## src/rtl/lfsr_arbiter.sv

```systemverilog
// Shares one 128-bit LFSR between a plaintext and a key generator. A granted requester
// gets STEPS advances of the LFSR, one captured word and a one-cycle ack.
module lfsr_arbiter #(
  parameter int unsigned STEPS = 1
) (
  input  logic         clk,
  input  logic         rst,
  // Handshake: req[i] is a level held until ack[i]; ack[i] is a one-cycle pulse during
  // which data_out is valid for requester i; the requester drops req the cycle after.
  input  logic [1:0]   req,
  output logic [1:0]   ack,
  output logic [127:0] data_out,
  output logic         lfsr_require,
  input  logic [127:0] lfsr_data,
  output logic         busy,
  output logic [15:0]  word_cnt,
  output logic [1:0]   dbg_state
);

  typedef enum logic [1:0] {
    IDLE    = 2'd0,
    STEP    = 2'd1,
    CAPTURE = 2'd2,
    ACK     = 2'd3
  } state_t;

  localparam logic [4:0] STEP_LOAD = 5'(STEPS);

  state_t         state_q, state_d;
  logic [4:0]     step_cnt_q, step_cnt_d;
  logic           owner_q, owner_d;
  logic           last_owner_q, last_owner_d;
  logic [127:0]   data_q, data_d;
  logic [15:0]    word_cnt_q, word_cnt_d;
  logic           winner;

  // Round-robin: a lone request wins; on a tie the one that was not served last wins.
  always_comb begin
    winner = 1'b0;
    case (req)
      2'b01:   winner = 1'b0;
      2'b10:   winner = 1'b1;
      default: winner = ~last_owner_q;
    endcase
  end

  always_comb begin
    state_d      = state_q;
    step_cnt_d   = step_cnt_q;
    owner_d      = owner_q;
    last_owner_d = last_owner_q;
    data_d       = data_q;
    word_cnt_d   = word_cnt_q;
    case (state_q)
      IDLE: begin
        if (req != 2'b00) begin
          owner_d    = winner;
          step_cnt_d = STEP_LOAD;
          state_d    = STEP;
        end
      end
      STEP: begin
        step_cnt_d = step_cnt_q - 5'd1;
        if (step_cnt_q == 5'd1) begin
          state_d = CAPTURE;
        end
      end
      CAPTURE: begin
        // lfsr_data already reflects every advance requested during STEP.
        data_d       = lfsr_data;
        last_owner_d = owner_q;
        state_d      = ACK;
      end
      ACK: begin
        word_cnt_d = word_cnt_q + 16'd1;
        state_d    = IDLE;
      end
      default: state_d = IDLE;
    endcase
  end

  always_ff @(posedge clk) begin
    if (rst) begin
      state_q      <= IDLE;
      step_cnt_q   <= 5'd0;
      owner_q      <= 1'b0;
      last_owner_q <= 1'b1;
      data_q       <= 128'd0;
      word_cnt_q   <= 16'd0;
    end else begin
      state_q      <= state_d;
      step_cnt_q   <= step_cnt_d;
      owner_q      <= owner_d;
      last_owner_q <= last_owner_d;
      data_q       <= data_d;
      word_cnt_q   <= word_cnt_d;
    end
  end

  // Outputs are decoded from registered state only; req never reaches them directly.
  assign lfsr_require = (state_q == STEP);
  assign busy         = (state_q != IDLE);
  assign ack          = (state_q == ACK) ? (owner_q ? 2'b10 : 2'b01) : 2'b00;
  assign data_out     = data_q;
  assign word_cnt     = word_cnt_q;
  assign dbg_state    = state_q;

endmodule

```

## config.mk

```make
export PLATFORM = asap7
export DESIGN_NAME = lfsr_arbiter
export DESIGN_NICKNAME = d
export VERILOG_FILES = /design/src/rtl/lfsr_arbiter.sv
export SDC_FILE = /design/constraint.sdc
export NUM_CORES = 1
export LEC_CHECK = 0
export ABC_AREA = 1
export CAP_MARGIN = 20
export CORE_UTILIZATION = 45
export CORNER = BC
export DETAILED_ROUTE_END_ITERATION = 7
export DONT_BUFFER_PORTS = 1
export GPL_TIMING_DRIVEN = 1
export HOLD_SLACK_MARGIN = 12.0
export PLACE_DENSITY_LB_ADDON = 0.25
export SYNTH_ARGS = -nofsm -noshare
export SYNTH_HDL_FRONTEND = slang
export SYNTH_SLANG_ARGS = --single-unit
```

## constraint.sdc

```tcl
# times in ps, capacitances in fF
create_clock -name clk -period 180 [get_ports clk]
set_input_delay 9 -clock clk [delete_from_list [all_inputs] [get_ports clk]]
set_output_delay 9 -clock clk [all_outputs]
set_load 0.5 [all_outputs]
```

-- Yosys cells after proc, flatten, opt, wreduce, memory -nomap -nowiden
Index checks and enable logic that the tools add are counted.
- register bits after elaboration: 153
- bits of input ports: 132
- output and inout bits: 150
- logic and storage cells: 32
- add/subtract/negate cells: 2
- equal/unequal tests: 8
- multiplexer cells: 8
- bitwise operators: 1
- reductions and logical operators: 7
- operator list (kind ; number):
    $add 16x1->16 const B ; 1
    $pmux 5 s2 ; 1
    $mux 2 ; 4
    $pmux 2 s4 ; 1
    $eq 2x2->1 const B ; 3
    $reduce_and 2->1 ; 3
    $reduce_bool 2->1 ; 3
    $eq 5x1->1 const B ; 1
    $mux 5 ; 1
    $sub 5x1->5 const B ; 1
    $eq 2x1->1 const B ; 2
    $logic_not 2->1 ; 1
    $ne 2x1->1 const B ; 1
    $ne 2x2->1 const B ; 1
    $pmux 1 s2 ; 1
    $not 1->1 ; 1

-- Longest topological paths before layout
Gate-level depths: netlist of the first run.
- word-level depth: 3
- gate-level depth with buffers: 7
- mapped depth without buffers: 7

-- Worst setup path before layout of the first run
Ideal clock, no wire load.
- path type: register -> register
- start point: reg state_q[1], in the netlist dbg_state[1]
- end point: reg data_q[0], in the netlist data_out[0]
- library setup time: 15.0 ps
- arrival time: 138.0 ps
- data required time: 165.0 ps
- slack: 26.9 ps
- cell stages (with the launch flop): 8
- period minus slack after synthesis: 153.1 ps
- cell sequence: DFFHQNx1 -> BUFx6f -> INVx5 -> NAND2x2 -> BUFx12f -> BUFx6f -> OA21x2 -> OA21x2
- cells in the longest elaborated chain, start to end: 1
- RTL lines (item ; RTL line ; RTL):
    start, declared ; 29 ; state_t state_q, state_d;
    start signal, assigned ; 91 ; state_q <= state_d;
    $eq 2x2->1 ; 54 ; case (state_q)
    end signal, assigned ; 95 ; data_q <= data_d;
    end, declared ; 33 ; logic [127:0] data_q, data_d;
Every way passes these cells.
A chain may end at the register's enable or synchronous reset.

-- Final worst setup path of the first run
- start point: reg state_q[1], in the netlist dbg_state[1]
- end point: reg data_q[112], in the netlist data_out[112]
Same word-level chain as after synthesis.

==> metrics.yaml, run 1 <==
grt.overflow.total: 0
syn2layout_area_growth_pct: 35.75
routed_wl_mm: 2.427
row_count: 52
cp_max_fo: 19
final_cells: 1190
ys.flop_type: "DFFHQNx1"
r2r-start: "dbg_state[1]$_SDFFE_PP0P_"
drt-vias-per-instance: 6.458
cts_root_buffer: "BUFx4"
setup_violations: 0
yosysWarnings: 1
synth_top_cell_by_area: "DFFHQNx1"
htreeDepth: 4
tritoncts: "built"
grt_usage_pct: 9.156
grt_max_degree: 87
min_period_over_period_pct: 98.42
worstHoldPathType: "in2reg"
yosys-top-cells-count: "OA21x2, INVx1, DFFHQNx1"
die_w_um: 16.39
yosysMostFrequentCell: "OA21x2"
wl_m3_mm: 1.185
antenna_cells: 0
critPathArrivalTime_ps: 231
vias: 7685
worst_pin_slew_ps: 181.5
ir_worst_vdd_v: 0.01064
seq_area_frac_synth_pct: 47.89
cts_buffers: 17
clk_latency_ps: 62
period_needed_ps: 177.2
hold_start: "lfsr_data[30]"
cp.required_ps: 234
crit_start: "dbg_state[1]$_SDFFE_PP0P_"
violations: "negative hold slack"
drv_cap: 0
wl_m2_um: 780
post-dp-hpwl_mm: 1.434
detail_route.wl_per_cell_um: 2.039
whs_ps: -26.88
rsz0062_at_grt: "yes"
clock.fmax_ghz: 5.645
cts.clk_slew.worst_paths_ps: 13
route.detailed.drc: 0
slew_headroom_pct: 43.29
first_iter_violations: 129
place_congestion: 0.5501
ios: 282
ys_ff_latch: 153
die_h_um: 16.39
m4_length_um: 300
die_area_um2: 268.5
grt_pass1_wl_mm: 3.157
start_kind: "flip-flop"
hold_violations: 121
synth-async-reset-ratio_pct: 0
first_pass_iters: 4
finalNetCount: 1206
synth_cell_type_count: 27
power_density_nw_per_um2: 29180
cts_buffer_depth: 2
synth_cells: 720
slew_violations: 0
fp.coreArea_um2: 200.9
clock_skew_ps: 4.085
yosysTopAreaCellShare_pct: 47.89
cts.sinks: 153
grt_pass1_vias: 6461
syn_avg_cell_area_um2: 0.1294
setup.worst_path.class: "reg2reg"
cp-end-kind: "flip-flop"
numPortBuffers: 0
synth_top_cells_by_area: "DFFHQNx1, OA21x2, INVx1"
dp_cells: 791
drive_gt1_share_pct: 63.72
outcome: "finished, violations left"
fin_util_pct: 62.94
antenna_left: 0
initial_core_util_pct: 46.36
tns_ps: 0
synthesis.nets: 852
power_leakage_nw: 78.79
synth_area_um2: 93.15
==> metrics by stage <==
| step | setup WS (ps) | area [um^2] | hold slack [ps] | total power, mW |
|---|---|---|---|---|
| final | 2.841 | 126.5 | -26.88 | 3.690 |
| after global routing | -3.587 | 126.5 | -30.83 | 3.772 |
| after CTS | 2.555 | 111.4 | -30.61 | 3.584 |
| after detailed placement | 10.31 | 93.34 | 6.284 | 2.202 |
| after global placement | 13.87 | 93.34 | 5.799 | 2.195 |
| after floorplan | 26.95 | 93.15 | 16.72 | 2.172 |
==> critical path, cell delays in order (launching register included) <==
cell and delay, ps:
DFFHQNx1 49, INVx5 11, NAND2x2 23, BUFx3 32
OA21x2 22, BUFx2 13, OA21x2 15
==> routing by layer <==
metal	share of wire, %	vias to the layer above	track usage [%]
M5	6.6	0	3.738
M1	-	2980	-
M2	32	3898	18.44
M3	49	617	17.89
M7	0	-	0
M6	0	0	0
M4	12	190	4.916
==> power by group <==
part	total, mW	switching (mW)	internal (mW)
clock network	1.31	0.554	0.760
registers	1.58	0.0509	1.53
logic	0.795	0.356	0.440
==> logic make-up after synthesis <==
family	after synthesis	synth area share (%)
simple gates	75	7.920
buf+inv	207	12.82
flops	153	47.89
compound gates	285	31.37
==> cell usage in the layout (no fill, tap or decap), drive strengths merged, types with 2 or more instances in the layout <==
cell / netlist / layout
BUF: 46 / 402
OA21: 259 / 259
INV: 161 / 169
DFFHQN: 153 / 153
NOR2: 29 / 29
NAND2: 23 / 23
AO21: 11 / 11
AND3: 9 / 9
AOI21: 7 / 7
AND2: 6 / 6
AND4: 4 / 4
OAI21: 4 / 4
NAND3: 2 / 2
OA211: 2 / 2
CKINVDC: 0 / 2
==> final cells by class <==
cell class                 instances  area [um^2]
clock buffer                      21        4.593
fill                             818        74.46
tap                              104        3.033
timing repair buffer             381        29.00
clock inverter                    10        1.356
multi-input combinational        360        36.71
sequential                       153        44.61
inverter                         161        7.144
==> final timing paths <==
kind	slack (ps)	end	cells after the start
worst max-delay path	3	data_out[112]$_SDFFE_PP0P_	6
worst min-delay path	-27	data_out[30]$_SDFFE_PP0P_	3
worst max register to register	3	data_out[112]$_SDFFE_PP0P_	6
worst min register to register	40	step_cnt_q[4]$_SDFFE_PP0P_	1
==> registers in the layout (all words and copies together) (netlist names) <==
signal,flops
word_cnt,16
step_cnt_q,5
last_owner_q,1
owner_q,1
dbg_state,2
data_out,128
==> what timing repair did <==
action                                 4_1_cts  5_1_grt
resized for setup                            0        4
hold buffers                               166      200
setup buffers                                0        2
setup endpoints to repair                    0       29
endpoints found under the hold margin      153      129
Note: power is estimated with default switching activity, not from simulation.
==> inputs of run 2 (changes only) <==
HOLD_SLACK_MARGIN = 2.0   (was 12.0)
PLACE_DENSITY = 0.63   (was default)
PLACE_DENSITY_LB_ADDON = default   (was 0.25)
==> metrics.yaml, run 2 (same netlist as run 1, synthesis figures left out) <==
tns_ps: -6.689  # -6.689 ps
htreeDepth: 4  # unchanged
post-dp-hpwl_mm: 1.446  # +0.86%
hold_violations: 112  # -7.4%
r2r_end: "data_out[13]$_SDFFE_PP0P_"
die_w_um: 16.39  # unchanged
worst_pin_slew_ps: 69.46  # -112.0 ps
vias: 7727  # +0.55%
hold_start: "lfsr_data[91]"
first_pass_iters: 3  # -1
die_h_um: 16.39  # unchanged
drt-vias-per-instance: 6.466  # +0.13%
worstHoldPathType: "in2reg"
antenna_left: 0  # unchanged
whs_ps: -27.10  # -0.2191 ps
layout_common_cells: "BUFx2, OA21x2, INVx1"
critPathArrivalTime_ps: 240  # +9 ps
min_period_over_period_pct: 103.7  # +5.3 points
antenna_cells: 0  # unchanged
pre_cts_ws_ps: 9.112  # -1.194 ps
power_density_nw_per_um2: 29670  # +1.7%
cp_max_fo: 40  # +21
numPortBuffers: 0  # unchanged
setup.worst_path.class: "reg2reg"
initial_core_util_pct: 46.36  # unchanged
ir_worst_vdd_v: 0.01043  # -2.0%
first_iter_violations: 143  # +11%
slew_headroom_pct: 78.30  # +35 points
drv_cap: 0  # unchanged
cts_buffers: 17  # unchanged
routed_wl_mm: 2.476  # +2.0%
clock.fmax_ghz: 5.357  # -5.1%
ff2ff_setup_slack_ps: -7  # -10 ps
setup_violations: 1  # +1
start_kind: "flip-flop"
clk_latency_ps: 63  # about the same
r2r-start: "dbg_state[1]$_SDFFE_PP0P_"
cts.clk_slew.worst_paths_ps: 13  # about the same
r2r_cells: 8  # +2
tritoncts: "built"
grt.overflow.total: 0  # unchanged
route.detailed.drc: 0  # unchanged
m4_length_um: 338  # +13%
hold_depth: 3  # unchanged
period_needed_ps: 186.7  # +9.530 ps
largest_reg_flops: 128  # unchanged
grt_pass1_vias: 6541  # +1.2%
outcome: "finished, violations left"
grt_usage_pct: 9.337  # +0.18 points
power_leakage_nw: 78.85  # about the same
clock_skew_ps: 4.141  # +0.05580 ps
fp.coreArea_um2: 200.9  # unchanged
syn2layout_area_growth_pct: 36.23
ios: 282  # unchanged
detail_route.wl_per_cell_um: 2.072  # +1.6%
cts.sinks: 153  # unchanged
layout_commonest_cell: "BUFx2"
place_congestion: 0.5610  # +2.0%
slew_violations: 0  # unchanged
wl_m2_um: 781  # +0.13%
row_count: 52  # unchanged
drive_gt1_share_pct: 63.70  # about the same
grt_max_degree: 60  # -31%
grt_pass1_wl_mm: 3.209  # +1.6%
finalNetCount: 1211  # +0.41%
rsz0062_at_grt: "yes"
setup_ws_ps: -6.689  # -9.530 ps
die_area_um2: 268.5  # unchanged
cp-end-kind: "flip-flop"
cp.required_ps: 233  # about the same
wl_m3_mm: 1.185  # unchanged
cts_buffer_depth: 2  # unchanged
violations: "negative hold slack, negative setup slack"
holdPathEnd: "data_out[91]$_SDFFE_PP0P_"
cts_root_buffer: "BUFx4"
-- run 2: changes by cell type in the layout (fill, tap and decap cells not counted), sizes merged --
cell	delta
INV	-1
BUF	+6
-- run 2: report_power, final --
part / internal, mW / total (mW) / switching (mW)
Combinational: 0.443 / 0.806 / 0.363
Sequential: 1.53 / 1.58 / 0.0490
Clock: 0.829 / 1.38 / 0.551
Total: 2.80 / 3.77 / 0.963
-- run 2: worst max path at each step --
| stage | startpoint | endpoint | slack [ps] | depth (start not counted) |
|---|---|---|---|---|
| 2_1_floorplan | dbg_state[1]$_SDFFE_PP0P_ | data_out[0]$_SDFFE_PP0P_ | 27 | 7 |
| 3_3_place_gp | dbg_state[1]$_SDFFE_PP0P_ | data_out[101]$_SDFFE_PP0P_ | 10 | 5 |
| 3_5_place_dp | dbg_state[1]$_SDFFE_PP0P_ | data_out[107]$_SDFFE_PP0P_ | 9 | 5 |
| 4_1_cts | dbg_state[0]$_SDFFE_PP0P_ | ack[0] | 1 | 3 |
| 5_1_grt | dbg_state[1]$_SDFFE_PP0P_ | data_out[13]$_SDFFE_PP0P_ | -14 | 8 |
| 6_report | dbg_state[1]$_SDFFE_PP0P_ | data_out[13]$_SDFFE_PP0P_ | -7 | 8 |
-- run 2: timing repair --
item,CTS,global route
pin swaps,0,8
hold endpoints to repair,147,129
setup buffers,1,4
gates resized for setup,0,7
hold buffers,166,200
setup endpoints to repair,2,36
gates cloned,0,1
-- run 2: area by class of cell --
class | instances | area (um^2)
Clock inverter | 9 | 1.254
Inverter | 161 | 7.159
Multi-Input combinational cell | 360 | 36.60
Clock buffer | 22 | 5.030
Sequential cell | 153 | 44.61
Tap cell | 104 | 3.033
Fill cell | 839 | 74.01
Timing Repair Buffer | 386 | 29.22
-- run 2: critical path: stages (launching register included) --
cell and delay, ps:
DFFHQNx1 40, BUFx3 17, INVx5 7, NAND2x2 16
BUFx3 19, BUFx12f 16, OA21x2 22, BUFx2 12
OA21x2 15
-- run 2: metal layers --
metal  track usage (%)  share of wire (%)  up-vias
M1                   -                  -     2990
M6                   0                  0        0
M7                   0                  0        -
M4               4.975                 14      180
M2               18.56                 32     3912
M5               4.060                6.9        0
M3               18.31                 48      645
-- run 2: per-stage QoR --
| step | total power [mW] | cells | hold WS [ps] | util (%) | area, um^2 |
|---|---|---|---|---|---|
| after floorplan | 2.172 | 720 | 16.72 | - | 93.15 |
| after CTS | 3.653 | 990 | -40.26 | 55.49 | 111.5 |
| final | 3.766 | 1195 | -27.10 | 63.16 | 126.9 |
| after global placement | 2.188 | 792 | 5.911 | 46.30 | 93.02 |
| after detailed placement | 2.194 | 792 | 5.993 | 46.30 | 93.02 |
| after global routing | 3.852 | 1195 | -30.68 | 63.16 | 126.9 |
